$ cat config.mk
export PLATFORM = ihp-sg13g2
export DESIGN_NAME = instr_fetch_unit
export DESIGN_NICKNAME = d
export VERILOG_FILES = /design/src/rtl/rv_core_pkg.sv /design/src/rtl/instr_fetch_unit.sv
export SDC_FILE = /design/constraint.sdc
export NUM_CORES = 1
export LEC_CHECK = 0
export BUFFER_PORTS_ARGS = -buffer_cell sg13g2_buf_2
export CELL_PAD_IN_SITES_DETAIL_PLACEMENT = 0
export CELL_PAD_IN_SITES_GLOBAL_PLACEMENT = 1
export CORE_MARGIN = 20
export CORE_UTILIZATION = 37
export DETAILED_ROUTE_END_ITERATION = 8
export PLACE_DENSITY = 0.8
export REMOVE_ABC_BUFFERS = 1
export SYNTH_ARGS = -nofsm -noshare
export SYNTH_HDL_FRONTEND = slang
export SYNTH_SLANG_ARGS = --single-unit
$ cat constraint.sdc
create_clock -name clk -period 1.3 [get_ports clk]
set_input_delay 0.26 -clock clk [delete_from_list [all_inputs] [get_ports clk]]
set_output_delay 0.26 -clock clk [all_outputs]
set_load 0.05 [all_outputs]
$ cat src/rtl/rv_core_pkg.sv
// Shared RV32I core definitions: fetch FSM encoding, fetch packet type and the
// branch/ALU codes used by execute.
package rv_core_pkg;

  localparam logic [1:0] S_REQ  = 2'd0;
  localparam logic [1:0] S_WAIT = 2'd1;
  localparam logic [1:0] S_HOLD = 2'd2;
  localparam logic [1:0] S_HALT = 2'd3;

  localparam logic [31:0] INSTR_NOP = 32'h0000_0013;
  localparam logic [31:0] PC_STEP   = 32'd4;

  // Branch condition codes decoded in execute.
  localparam logic [2:0] BR_NONE = 3'd0;
  localparam logic [2:0] BR_EQ   = 3'd1;
  localparam logic [2:0] BR_NE   = 3'd2;
  localparam logic [2:0] BR_LT   = 3'd3;
  localparam logic [2:0] BR_GE   = 3'd4;
  localparam logic [2:0] BR_LTU  = 3'd5;
  localparam logic [2:0] BR_GEU  = 3'd6;
  localparam logic [2:0] BR_JAL  = 3'd7;

  localparam logic [3:0] ALU_JALR = 4'd10;

  typedef struct packed {
    logic [31:0] pc;
    logic [31:0] instr;
  } fetch_pkt_t;

  // Sequential PC advance; wraps modulo 2^32.
  function automatic logic [31:0] pc_inc(input logic [31:0] pc);
    return pc + PC_STEP;
  endfunction

endpackage

$ cat src/rtl/instr_fetch_unit.sv
// RV32I instruction fetch: owns the PC, keeps one imem read outstanding and
// hands {pc, instr} to decode. Optional trap on misaligned jump: IFU_MISALIGN_TRAP_EN.
module instr_fetch_unit
  import rv_core_pkg::*;
#(
  parameter logic [31:0] RESET_VECTOR = 32'h0000_0000
) (
  input  logic        clk,
  input  logic        rst_n,
  input  logic        jump_flag,
  input  logic [31:0] jump_target,
  output logic        imem_req_valid,
  input  logic        imem_req_ready,
  output logic [31:0] imem_addr,
  input  logic        imem_rsp_valid,
  input  logic [31:0] imem_rsp_data,
  output logic        if_valid,
  input  logic        if_ready,
  output logic [31:0] if_pc,
  output logic [31:0] if_instr
`ifdef IFU_MISALIGN_TRAP_EN
  ,
  output logic        if_misaligned
`endif
);

  logic [1:0]  state_q, state_d;
  logic [31:0] pc_q, pc_d;
  logic        drop_q, drop_d;
  logic        if_valid_q, if_valid_d;
  fetch_pkt_t  pkt_q, pkt_d;
  logic [31:0] redirect_pc;
  logic        in_flight;

`ifdef IFU_MISALIGN_TRAP_EN
  logic        misaligned_q, misaligned_d;
  logic        target_misaligned;

  assign redirect_pc       = jump_target;
  assign target_misaligned = |jump_target[1:0];
  // A halted fetch can still have a dropped read outstanding until its response shows up.
  assign in_flight = (state_q == S_REQ  && imem_req_ready) ||
                     (state_q == S_WAIT && !imem_rsp_valid) ||
                     (state_q == S_HALT && drop_q && !imem_rsp_valid);
`else
  assign redirect_pc = jump_target & ~32'h3;
  assign in_flight   = (state_q == S_REQ  && imem_req_ready) ||
                       (state_q == S_WAIT && !imem_rsp_valid);
`endif

  always_comb begin
    // NOTE: every signal gets its hold value first so no path through this block infers a latch.
    state_d    = state_q;
    pc_d       = pc_q;
    drop_d     = drop_q;
    if_valid_d = if_valid_q;
    pkt_d      = pkt_q;
`ifdef IFU_MISALIGN_TRAP_EN
    misaligned_d = misaligned_q;
`endif

    if (jump_flag) begin
      // Redirect beats any response or decode handshake in the same cycle.
      pc_d       = redirect_pc;
      if_valid_d = 1'b0;
      drop_d     = in_flight;
      state_d    = in_flight ? S_WAIT : S_REQ;
`ifdef IFU_MISALIGN_TRAP_EN
      misaligned_d = target_misaligned;
      if (target_misaligned) begin
        state_d = S_HALT;
      end
`endif
    end else begin
      case (state_q)
        S_REQ: begin
          if (imem_req_ready) begin
            state_d = S_WAIT;
          end
        end
        S_WAIT: begin
          if (imem_rsp_valid) begin
            if (drop_q) begin
              drop_d  = 1'b0;
              state_d = S_REQ;
            end else begin
              pkt_d      = '{pc: pc_q, instr: imem_rsp_data};
              if_valid_d = 1'b1;
              pc_d       = pc_inc(pc_q);
              state_d    = S_HOLD;
            end
          end
        end
        S_HOLD: begin
          if (if_ready) begin
            if_valid_d = 1'b0;
            state_d    = S_REQ;
          end
        end
`ifdef IFU_MISALIGN_TRAP_EN
        S_HALT: begin
          if (imem_rsp_valid) begin
            drop_d = 1'b0;
          end
        end
`endif
        default: begin
          state_d = S_REQ;
        end
      endcase
    end
  end

  // NOTE: state registers use non-blocking assignments so all flops update from pre-edge values.
  always_ff @(posedge clk or negedge rst_n) begin
    if (!rst_n) begin
      state_q    <= S_REQ;
      pc_q       <= RESET_VECTOR;
      drop_q     <= 1'b0;
      if_valid_q <= 1'b0;
      pkt_q      <= '{pc: 32'h0, instr: INSTR_NOP};
    end else begin
      state_q    <= state_d;
      pc_q       <= pc_d;
      drop_q     <= drop_d;
      if_valid_q <= if_valid_d;
      pkt_q      <= pkt_d;
    end
  end

`ifdef IFU_MISALIGN_TRAP_EN
  always_ff @(posedge clk or negedge rst_n) begin
    if (!rst_n) begin
      misaligned_q <= 1'b0;
    end else begin
      misaligned_q <= misaligned_d;
    end
  end

  assign if_misaligned = misaligned_q;
`endif

  // The request line is forced low while reset is held, even though the FSM sits in S_REQ.
  assign imem_req_valid = rst_n && (state_q == S_REQ);
  assign imem_addr      = pc_q;
  assign if_valid       = if_valid_q;
  assign if_pc          = pkt_q.pc;
  assign if_instr       = pkt_q.instr;

endmodule

==> results of run 1 <==
[final cells by class]
type | count | area (um^2) | area share (%)
repair buffers | 246 | 2280 | 21.3
multi-input cells | 230 | 2880 | 26.9
inverters | 10 | 54.4 | 0.509
clock buffers | 17 | 749 | 7.00
tie cells | 4 | 29.0 | 0.271
flip-flops and latches | 96 | 4700 | 44.0
[report_power, final]
group          total, mW  internal (mW)  switching [mW]
logic               3.71           1.24            2.47
registers           5.76           5.41           0.345
clock network       2.70           1.84           0.855
[flip-flops by register name, summed over array words and instances (netlist names)]
signal	flops
if_pc	30
if_valid	1
imem_addr	30
if_instr	32
drop_q	1
state_q	2
[per-stage QoR]
stage               setup slack [ns]  hold slack (ns)  utilization [%]
floorplan                      -2.65            0.281                -
global placement             -0.0302            0.293             48.1
detailed placement           -0.0844            0.300             48.1
CTS                           0.0550           0.0776             51.9
global route                 -0.0768           0.0826             52.4
finish                      -0.00307            0.102             52.4
[worst max-delay path, cell delays in order, from the launching register on]
cell	delay, ns
sg13g2_dfrbpq_2	0.19
sg13g2_nand3_1	0.15
sg13g2_or4_1	0.29
sg13g2_buf_8	0.11
sg13g2_buf_1	0.07
sg13g2_buf_1	0.07
sg13g2_nor4_2	0.10
sg13g2_xnor2_1	0.12
sg13g2_o21ai_1	0.07
[synth_stat cells, types with 5 or more instances]
master	number	area, um^2
sg13g2_dfrbpq_1	96	4700
sg13g2_mux2_1	59	1070
sg13g2_nand2_1	39	283
sg13g2_o21ai_1	32	290
sg13g2_xnor2_1	17	247
sg13g2_nand3_1	13	118
sg13g2_xor2_1	12	174
sg13g2_buf_1	11	79.8
sg13g2_inv_1	10	54.4
sg13g2_nor2_1	10	72.6
sg13g2_nand4_1	9	98.0
sg13g2_buf_4	8	116
sg13g2_nor4_2	7	152
sg13g2_nor3_1	6	54.4
sg13g2_a21oi_1	5	45.4
sg13g2_buf_2	5	45.4
sg13g2_nor4_1	5	54.4
[path summary, 6_finish.rpt]
path | end | slack [ns] | depth (start not counted)
hold / removal | if_instr[4]$_DFFE_PN1P_ | 0.10 | 2
hold reg to reg | if_instr[1]$_DFFE_PN1P_ | 0.31 | 2
setup reg to reg | imem_addr[22]$_DFFE_PN0P_ | -0.003 | 8
max in group asynchronous | if_pc[10]$_DFFE_PN0P_ | 0.63 | 4
setup / recovery | imem_addr[22]$_DFFE_PN0P_ | -0.003 | 8
min in group asynchronous | if_pc[27]$_DFFE_PN0P_ | 0.28 | 2
[per-layer routing]
layer / GRT usage (%) / routed length [um] / up-vias
Metal1: - / - / 1809
Metal3: 12.4 / 9250 / 21
Metal2: 15.5 / 8870 / 1494
Metal5: 0 / 0 / -
Metal4: 0 / 91 / 0
[cell families (layout without fill, tap and decap cells)]
| logic type | Yosys count | in the layout | synth area share (%) |
|---|---|---|---|
| mux | 59 | 59 | 13.6 |
| compound gates | 39 | 39 | 4.57 |
| other cells | 1 | 4 | 0.0919 |
| buf+inv | 35 | 273 | 4.32 |
| simple gates | 103 | 103 | 12.6 |
| xor+xnor | 29 | 29 | 5.33 |
| flops | 96 | 96 | 59.6 |
[repair_timing]
| item | in CTS | in global routing |
|---|---|---|
| pin swaps | 1 | 9 |
| gates resized for setup | 0 | 9 |
| endpoints found under the setup margin | 1 | 16 |
| setup buffers | 3 | 6 |
==> parameters.txt, run 1 <==
Parameter                              Value

Die
  Number of standard-cell rows in the floorplan ... 37
  Area enclosed by the die boundary ... 34600 um^2
  Total I/O pin count ... 168
  Die outline height ... 186 um
  Tap cell instance count ... 0
  Placeable core area ... around 20000 um^2
  Initial Util ... approximately two fifths
  Width of the die ... 186 um

Setup path
  Kind of start point of the critical path ... register
  Type of the setup path with the least slack ... register to register
  Critical Path Source ... imem_addr[12]$_DFFE_PN0P_
  Launch instance of the worst register-to-register path ... imem_addr[12]$_DFFE_PN0P_
  Critical path arrival ... ~1.5 ns
  Highest net fanout along the worst path ... 3
  CP required ... 1.47 ns
  Crit. End Element ... register

Synthesis
  Sequential cell area fraction in the yosys report ... 59.6%
  Ys flop type ... sg13g2_dfrbpq_1
  Synthesis Warnings ... 1
  Count of state elements after synthesis ... 96
  Post-synthesis instance total ... 362
  Synthesized area per cell ... about 22 um^2
  Cell Area, Synth ... 7900 um^2
  Unique masters post-synth ... 31

Run status
  Result of the run ... complete, but fails checks
  Violated checks ... max-fanout violations, negative setup slack

Cells and area
  Number of nets in the final layout ... between 600 and 700
  Number of diodes ... 0
  Final Instance Area ... 10700 um^2
  Final non-filler cell total ... 603
  Most frequent cells in the layout ... 169 x sg13g2_buf_2, 95 x sg13g2_dfrbpq_1, 63 x sg13g2_buf_1
  Fraction of layout instances using a drive strength above 1 ... between 30% and 40%
  Most common library cell in the layout ignoring fill and taps ... sg13g2_buf_2
  Area growth syn-to-layout ... 35.5%
  Filler instances ... around 1100

Clocking
  Clk sinks ... between 90 and 100
  CTS tree ... built
  Root buffer selected by CTS ... sg13g2_buf_8
  Number of buffers between clock root and the deepest sink ... 2
  Number of H-tree levels ... 4
  Number of hold buffers added after CTS ... 0
  Clock edge transition at the registers on the reported setup and hold paths ... 0.03 ns
  Clock buffer count from CTS ... 17
  Clock latency reported for the late side of the worst-skew pair ... 0.30 ns

GRT
  Vias in the first global route ... 3712
  Initial antenna violation count ... 0
  Wire length of the first global-routing pass ... 26400 um
  Largest net degree at the start of global routing ... 17
  Tot GR Track Use ... 6.92%
  Overflow left after global routing ... 0

Placed design
  Cell area after placement ... 9820 um^2
  Final estimated routing congestion in global placement ... 0.555
  Placed Cells incl. Taps ... 577
  Buffers on Ports ... 161
  Hpwl dp ... 14800 um

Timing
  Least-Margin Pin Slew ... 0.233 ns
  Number of setup violations in the final report ... 1
  Share of the clock period used by the worst path after layout ... 100%
  Period minus WS final ... 1.30 ns
  Number of hold-slack violations in the final timing report ... 0
  Clock skew after layout ... 0.00845 ns
  Setup ws final ... -0.00307 ns
  Slew Limit Fails ... 0
  Slew Limit Headroom ... slightly above 90%
  Highest achievable clock rate ... 767 MHz
  Max-fanout violation count ... 1
  Sum of negative setup slack ... -0.00307 ns
  RSZ-0062 raised after global routing ... true

Pwr
  Final Total Pwr ... 12.2 mW
  Ratio of total power to cell area ... approximately 1100 nW/um^2
  Standby leakage power ... between 600 and 700 nW
  Max VDD drop ... 0.0104 V

Min path
  Hold Crit Start ... imem_rsp_data[4]
  Worst hold path type ... input pin to register

Routing
  Via count normalized by instance count ... around 5.5
  First-iteration detailed-routing DRC count ... 131
  Number of remaining DRC errors ... 0
  Final WL ... 18200 um
  Detailed-route via count ... 3324
  Detail-routed net length per standard cell ... 30.2 um
  Number of nets still failing antenna checks after routing ... 0
  Number of iterations in the first detailed-routing pass ... 4

Job
  Max-capacitance violation count ... 0
(Power assumes the default switching activity.)
==> inputs of run 2 (changes only) <==
--- a/config.mk
+++ b/config.mk
@@ -9,9 +9,9 @@
 export CELL_PAD_IN_SITES_DETAIL_PLACEMENT = 0
 export CELL_PAD_IN_SITES_GLOBAL_PLACEMENT = 1
 export CORE_MARGIN = 20
-export CORE_UTILIZATION = 37
+export CORE_UTILIZATION = 44
 export DETAILED_ROUTE_END_ITERATION = 8
-export PLACE_DENSITY = 0.8
+export PLACE_DENSITY = 0.89
 export REMOVE_ABC_BUFFERS = 1
 export SYNTH_ARGS = -nofsm -noshare
 export SYNTH_HDL_FRONTEND = slang
==> constraint.sdc (replaced) <==
create_clock -name clk -period 1.6 [get_ports clk]
set_input_delay 0.32 -clock clk [delete_from_list [all_inputs] [get_ports clk]]
set_output_delay 0.32 -clock clk [all_outputs]
set_load 0.05 [all_outputs]
==> run 2 against run 1 <==
The run ends with max-fanout violations unresolved. Routed wire length decreased by 7.6%. Total power shrank 27%. Sequential cell count did not move. Sequential power shrank 18%. Register-to-register slack gained 0.18 ns.
==> parameters.txt, run 2 (same netlist as run 1, synthesis figures left out) <==
Parameter                              Value

Clocking
  Number of buffers between clock root and the deepest sink ... 2
  Clk sinks ... 96
  Number of hold buffers added after CTS ... 0
  Root buffer selected by CTS ... sg13g2_buf_4
  CTS tree ... built
  Clock buffer count from CTS ... 17
  Setup bufs post-CTS ... 0
  Cells resized by post-CTS repair ... 0
  Number of H-tree levels ... 4
  Clock latency reported for the late side of the worst-skew pair ... 0.33 ns
  Clock edge transition at the registers on the reported setup and hold paths ... 0.03 ns

Cells and area
  Area taken by flip-flops and latches ... approximately 4700 um^2
  Area of the multi-input gates ... roughly 2800 um^2
  Number of nets in the final layout ... 637
  Number of diodes ... 0
  Most frequent cells in the layout ... 167 x sg13g2_buf_2, 96 x sg13g2_dfrbpq_1, 59 x sg13g2_mux2_1
  Final core utilization ... 57.8%
  Final non-filler cell total ... 565
  Area growth syn-to-layout ... 25.6%
  Most common library cell in the layout ignoring fill and taps ... sg13g2_buf_2
  Fraction of layout instances using a drive strength above 1 ... a little over a third
  Filler instances ... 920
  Largest register FFs ... 32

Setup path
  Kind of start point of the critical path ... register
  Type of the setup path with the least slack ... register to register
  Critical path arrival ... 1.64 ns
  Crit. End Element ... register
  CP required ... 1.81 ns
  Highest net fanout along the worst path ... 8

Run status
  Result of the run ... complete, but fails checks
  Violated checks ... max-fanout violations

GRT
  Tot GR Track Use ... under 10%
  Wire length of the first global-routing pass ... 25200 um
  Initial antenna violation count ... 0
  Largest net degree at the start of global routing ... 17
  Vias in the first global route ... between 3000 and 4000
  Overflow left after global routing ... 0

Timing
  Period minus WS final ... approximately 1.4 ns
  Number of hold-slack violations in the final timing report ... 0
  Slew Limit Fails ... 0
  Slew Limit Headroom ... 89.8%
  Least-Margin Pin Slew ... 0.255 ns
  Share of the clock period used by the worst path after layout ... between 80% and 90%
  Number of setup violations in the final report ... 0
  Sum of negative setup slack ... 0 ns
  Final hold slack ... roughly 0.12 ns
  Clock skew after layout ... 0.00569 ns
  Max-fanout violation count ... 1
  RSZ-0062 raised after global routing ... false
  Highest achievable clock rate ... 701 MHz

Pwr
  Standby leakage power ... between 500 and 600 nW
  Ratio of total power to cell area ... approximately 900 nW/um^2
  Final Total Pwr ... 8.93 mW
  Max VDD drop ... slightly above 0.009 V

Die
  Number of standard-cell rows in the floorplan ... 34
  Initial Util ... 46.0%
  Total I/O pin count ... 168
  Tap cell instance count ... 0
  Area enclosed by the die boundary ... 30300 um^2
  Width of the die ... 174 um
  Placeable core area ... between 15000 and 20000 um^2
  Die outline height ... 174 um

Routing
  Detailed-route via count ... 3264
  Number of iterations in the first detailed-routing pass ... 4
  First-iteration detailed-routing DRC count ... 110
  Number of remaining DRC errors ... 0
  Number of nets still failing antenna checks after routing ... 0
  Final WL ... 16800 um
  Via count normalized by instance count ... 5.78
  Detail-routed net length per standard cell ... 29.8 um

Placed design
  Hpwl dp ... 13700 um
  Buffers on Ports ... 161
  Final estimated routing congestion in global placement ... about 0.6
  Placed Cells incl. Taps ... 548

Job
  Max-capacitance violation count ... 0

Min path
  Worst hold path type ... input pin to register
## run 2: changes by cell type in the layout (fill, tap and decap cells not counted), sizes merged
cell,delta
buf,-38
## run 2: routing by layer
layer | vias up | GRT usage, % | routed length [um]
Metal1 | 1737 | - | -
Metal2 | 1501 | 17.2 | 8690
Metal3 | 26 | 13.0 | 7990
Metal4 | 0 | 0 | 151
Metal5 | - | 0 | 0
## run 2: final timing paths
path	startpoint	end	slack [ns]	depth (start not counted)
worst max register to register	imem_addr[15]$_DFFE_PN0P_	imem_addr[29]$_DFFE_PN0P_	0.17	5
worst min register to register	if_instr[4]$_DFFE_PN1P_	if_instr[4]$_DFFE_PN1P_	0.31	2
max in group asynchronous	rst_n	if_instr[25]$_DFFE_PN0P_	0.77	4
worst min-delay path	imem_rsp_data[4]	if_instr[4]$_DFFE_PN1P_	0.12	2
worst max-delay path	imem_addr[15]$_DFFE_PN0P_	imem_addr[29]$_DFFE_PN0P_	0.17	5
min in group asynchronous	rst_n	imem_addr[28]$_DFFE_PN0P_	0.39	2
## run 2: layout make-up
class / count / area share (%)
tie: 4 / 0.293
clock buffer: 17 / 3.95
inverter: 10 / 0.549
timing repair buffer: 208 / 19.1
multi-input combinational: 230 / 28.7
sequential: 96 / 47.4
## run 2: worst max-delay path: stages (launching register included)
cell,delay [ns]
sg13g2_dfrbpq_1,0.27
sg13g2_nand3_1,0.19
sg13g2_or4_1,0.41
sg13g2_nor4_2,0.23
sg13g2_xnor2_1,0.14
sg13g2_o21ai_1,0.07
## run 2: where the power goes
part | internal [mW] | switching (mW)
Sequential | 4.39 | 0.315
Combinational | 0.971 | 1.93
Clock | 0.753 | 0.565
## run 2: per-stage QoR
| stage | worst slack (ns) | cell area (um^2) |
|---|---|---|
| final | 0.172 | 9920 |
| after global routing | 0.0704 | 9920 |
| after CTS | 0.195 | 9920 |
| after detailed placement | 0.0801 | 9530 |
| after global placement | 0.112 | 9530 |
| after floorplan | -2.41 | 7630 |
==> inputs of run 3 (changes only) <==
--- a/config.mk
+++ b/config.mk
@@ -5,13 +5,14 @@
 export SDC_FILE = /design/constraint.sdc
 export NUM_CORES = 1
 export LEC_CHECK = 0
+export ABC_AREA = 1
 export BUFFER_PORTS_ARGS = -buffer_cell sg13g2_buf_2
 export CELL_PAD_IN_SITES_DETAIL_PLACEMENT = 0
 export CELL_PAD_IN_SITES_GLOBAL_PLACEMENT = 1
-export CORE_MARGIN = 20
-export CORE_UTILIZATION = 44
+export CORE_MARGIN = 22
+export CORE_UTILIZATION = 43
 export DETAILED_ROUTE_END_ITERATION = 8
-export PLACE_DENSITY = 0.89
+export PLACE_DENSITY = 0.9
 export REMOVE_ABC_BUFFERS = 1
 export SYNTH_ARGS = -nofsm -noshare
 export SYNTH_HDL_FRONTEND = slang
==> run 3 against run 2 <==
The run ends with max-fanout violations, negative setup slack unresolved. Utilization decreased by 0.064 points. Non-clock buffer count increased by 44. Sequential power increased by 0.8%. Fmax decreased by 25%. Hold slack improved by 0.00068 ns. Largest power group unchanged.
==> parameters.txt, run 3 <==
Parameter                              Value

Synthesis
  Top cells by area, synth ... sg13g2_dfrbpq_1 60%, sg13g2_mux2_1 8.2%, sg13g2_nand2_1 5.6%, sg13g2_a21oi_1 4.1%, sg13g2_nand3_1 3.7%
  Unique masters post-synth ... 25
  Synthesis Warnings ... 1
  Post-synthesis instance total ... roughly 420
  Ranking of synthesized cells by instance count ... 96 x sg13g2_dfrbpq_1, 60 x sg13g2_nand2_1, 41 x sg13g2_inv_1
  Count of state elements after synthesis ... 96
  Cell with the most instances after synthesis ... sg13g2_dfrbpq_1
  Synthesized area per cell ... 18.4 um^2
  Sequential cell area fraction in the yosys report ... about three fifths
  Cell type with the largest total area after synthesis ... sg13g2_dfrbpq_1
  Ys flop type ... sg13g2_dfrbpq_1
  Cell Area, Synth ... 7790 um^2
  Area share of the largest cell type after synthesis ... 60.4%

Die
  Width of the die ... ~180 um
  Initial Util ... 43.8%
  Number of standard-cell rows in the floorplan ... 35
  Die outline height ... 179 um
  Tap cell instance count ... 0
  Placeable core area ... 17800 um^2
  Area enclosed by the die boundary ... 31900 um^2
  Total I/O pin count ... 168

Routing
  Sum of routed wire segments on Metal2 ... 9630 um
  First-iteration detailed-routing DRC count ... 147
  Via count normalized by instance count ... 5.54
  Final WL ... 18600 um
  Number of iterations in the first detailed-routing pass ... 4
  Detail Route Metal3 WL ... 8620 um
  Number of nets still failing antenna checks after routing ... 0
  Sum of Metal4 wire segment lengths after detailed routing ... about 340 um
  Detail-routed net length per standard cell ... ~28 um
  Detailed-route via count ... between 3000 and 4000
  Number of remaining DRC errors ... 0

Run status
  Violated checks ... max-fanout violations, negative setup slack
  Result of the run ... complete, but fails checks

Setup path
  CP required ... 1.81 ns
  Highest net fanout along the worst path ... 4
  Launch instance of the worst register-to-register path ... imem_addr[3]$_DFFE_PN0P_
  Worst R2R Setup Slack ... -0.31 ns
  Crit. End Element ... register
  Worst-path cell with the longest stage delay ... sg13g2_dfrbpq_2
  Cell with the most instances on the worst path ... sg13g2_nor3_2
  Type of the setup path with the least slack ... register to register
  Critical path arrival ... approximately 2.1 ns
  Largest stage delay, worst path ... 0.19 ns
  Endpoint of the lowest-slack register-to-register path ... imem_addr[30]$_DFFE_PN0P_
  CP Cell Sequence ... nand2_2 > nor3_2 > nand4_1 > nor3_2 > nand4_1 > nor3_2 > nand4_1 > nor3_2 > nand4_1 > buf_4 > nor3_2 > inv_1 > nand2_1 > nand3_1 > nand2_1
  Crit-path leading delay family ... simple AND/OR/NAND/NOR gates
  Depth of the worst register-to-register path ... 15
  Kind of start point of the critical path ... register
  CP bufs+invs ... 2

Pwr
  Ratio of total power to cell area ... 901 nW/um^2
  Sw Share ... 33.4%
  Part of the power in combinational logic ... around 34%
  Max VDD drop ... 0.00742 V
  Internal Power ... ~6 mW
  Reg power frac ... 51.3%
  Switching component of the power ... approximately 3.1 mW
  Part of the total power dissipated in the clock network ... 14.4%
  Standby leakage power ... 535 nW

GRT
  Wire length of the first global-routing pass ... approximately 28000 um
  Tot GR Track Use ... 7.81%
  Initial antenna violation count ... 0
  Overflow left after global routing ... 0
  Vias in the first global route ... between 4000 and 5000
  Largest net degree at the start of global routing ... 17

Min path
  Number of cells on the worst hold path ... 2
  Worst hold path type ... input pin to register
  Hold Crit Start ... imem_rsp_data[1]
  Worst Hold End ... if_instr[1]$_DFFE_PN1P_

Timing
  Slew Limit Headroom ... 90.2%
  Number of hold-slack violations in the final timing report ... 0
  Number of setup violations in the final report ... 11
  Slew Limit Fails ... 0
  Period minus WS final ... 1.91 ns
  Setup ws final ... -0.314 ns
  Clock skew after layout ... 0.00361 ns
  RSZ-0062 raised after global routing ... true
  Final hold slack ... 0.125 ns
  Highest achievable clock rate ... 522 MHz
  Sum of negative setup slack ... -2.06 ns
  Least-Margin Pin Slew ... 0.246 ns
  Max-fanout violation count ... 1
  Share of the clock period used by the worst path after layout ... 120%

Cells and area
  Most common library cell in the layout ignoring fill and taps ... sg13g2_buf_2
  Filler instances ... 950
  Fraction of layout instances using a drive strength above 1 ... 32.9%
  Largest register FFs ... 32
  Area growth syn-to-layout ... 31.9%
  Number of diodes ... 0
  Most frequent cells in the layout ... 170 x sg13g2_buf_2, 94 x sg13g2_dfrbpq_1, 78 x sg13g2_buf_1
  Number of nets in the final layout ... around 740

Clocking
  Number of buffers between clock root and the deepest sink ... 2
  Clock latency reported for the late side of the worst-skew pair ... around 0.33 ns
  Number of H-tree levels ... 4
  CTS tree ... built
  Clock buffer count from CTS ... 17
  Root buffer selected by CTS ... sg13g2_buf_4
  Clk sinks ... 96
  Clock edge transition at the registers on the reported setup and hold paths ... ~0.04 ns

Placed design
  Buffers on Ports ... 161
  Hpwl dp ... 14900 um
  Final estimated routing congestion in global placement ... 0.563

Job
  Max-capacitance violation count ... 0
[run 3: changes by cell type in the layout (fill, tap and decap cells not counted), moves of 7 or more]
cell,change
sg13g2_nand2_1,+10
sg13g2_o21ai_1,-18
sg13g2_a22oi_1,+14
sg13g2_nand2_2,+12
sg13g2_a21oi_1,+30
sg13g2_xnor2_1,-9
sg13g2_buf_1,+42
sg13g2_xor2_1,-12
sg13g2_mux2_1,-24
sg13g2_inv_1,+27
sg13g2_nor2_1,+23
sg13g2_nor4_2,-7
sg13g2_nand3_1,+19
[run 3: power groups by stage]
stage	Sequential (mW)	Combinational (mW)	Clock (mW)
after global placement	4.75	3.17	0
after global routing	4.82	3.36	1.45
final	4.75	3.17	1.33
after detailed placement	4.78	3.18	0
after floorplan	6.14	0.758	0
after CTS	4.76	3.21	1.36
[run 3: logic make-up (layout without fill, tap and decap cells)]
logic type | after synthesis | in the layout | share of synthesized area (%)
xor+xnor | 8 | 8 | 1.49
mux | 36 | 36 | 8.41
compound gates | 67 | 67 | 8.34
other cells | 1 | 4 | 0.0932
buf+inv | 64 | 310 | 5.10
flops | 96 | 96 | 60.4
simple gates | 151 | 151 | 16.2
[run 3: layout make-up]
cell class	instances	area [um^2]	area share (%)
Clock buffer	17	392	3.82
Timing Repair Buffer	252	2180	21.2
Sequential cell	96	4710	45.8
Multi-Input combinational cell	262	2740	26.7
Tie cell	4	29.0	0.283
Inverter	41	230	2.24
[run 3: worst max-delay path by stage]
stage                                         from                   endpoint  slack [ns]  depth (start not counted)
after CTS                 imem_addr[3]$_DFFE_PN0P_  imem_addr[31]$_DFFE_PN0P_       -0.26                         14
after global placement    imem_addr[3]$_DFFE_PN0P_  imem_addr[28]$_DFFE_PN0P_       -0.23                         15
after global routing      imem_addr[4]$_DFFE_PN0P_  imem_addr[30]$_DFFE_PN0P_       -0.50                         15
final                     imem_addr[3]$_DFFE_PN0P_  imem_addr[30]$_DFFE_PN0P_       -0.31                         15
after floorplan             state_q[0]$_DFFE_PN0P_  imem_addr[31]$_DFFE_PN0P_       -2.32                          8
after detailed placement  imem_addr[3]$_DFFE_PN0P_  imem_addr[28]$_DFFE_PN0P_       -0.30                         15
[run 3: timing repair]
item	CTS	global route
cloned	0	0
pin swaps	3	2
hold buffers	0	0
setup endpoints to repair	11	18
setup buffers	21	8
gates resized for setup	10	17
[run 3: metrics by stage]
| stage | utilization [%] | cells | instance area, um^2 | power, mW | setup WS, ns |
|---|---|---|---|---|---|
| after floorplan | - | 403 | 7630 | 6.89 | -2.32 |
| after global placement | 54.4 | 638 | 9680 | 7.92 | -0.232 |
| after detailed placement | 54.4 | 638 | 9680 | 7.97 | -0.304 |
| after CTS | 57.6 | 676 | 10200 | 9.32 | -0.263 |
| after global routing | 57.8 | 672 | 10300 | 9.63 | -0.501 |
| final | 57.8 | 672 | 10300 | 9.26 | -0.314 |
[run 3: worst reg2reg max path: cells and delay by family (launching register included)]
| kind | cells | stage delay, ns |
|---|---|---|
| AND/OR/NAND/NOR | 13 | 1.41 |
| flip-flops | 1 | 0.19 |
| buffers and inverters | 2 | 0.18 |
[run 3: metal layers]
metal | track usage, % | vias up | share of wire (%)
Metal5 | 0 | - | 0
Metal4 | 0.131 | 0 | 1.8
Metal3 | 12.7 | 65 | 46
Metal2 | 19.2 | 1670 | 52
Metal1 | - | 1989 | -
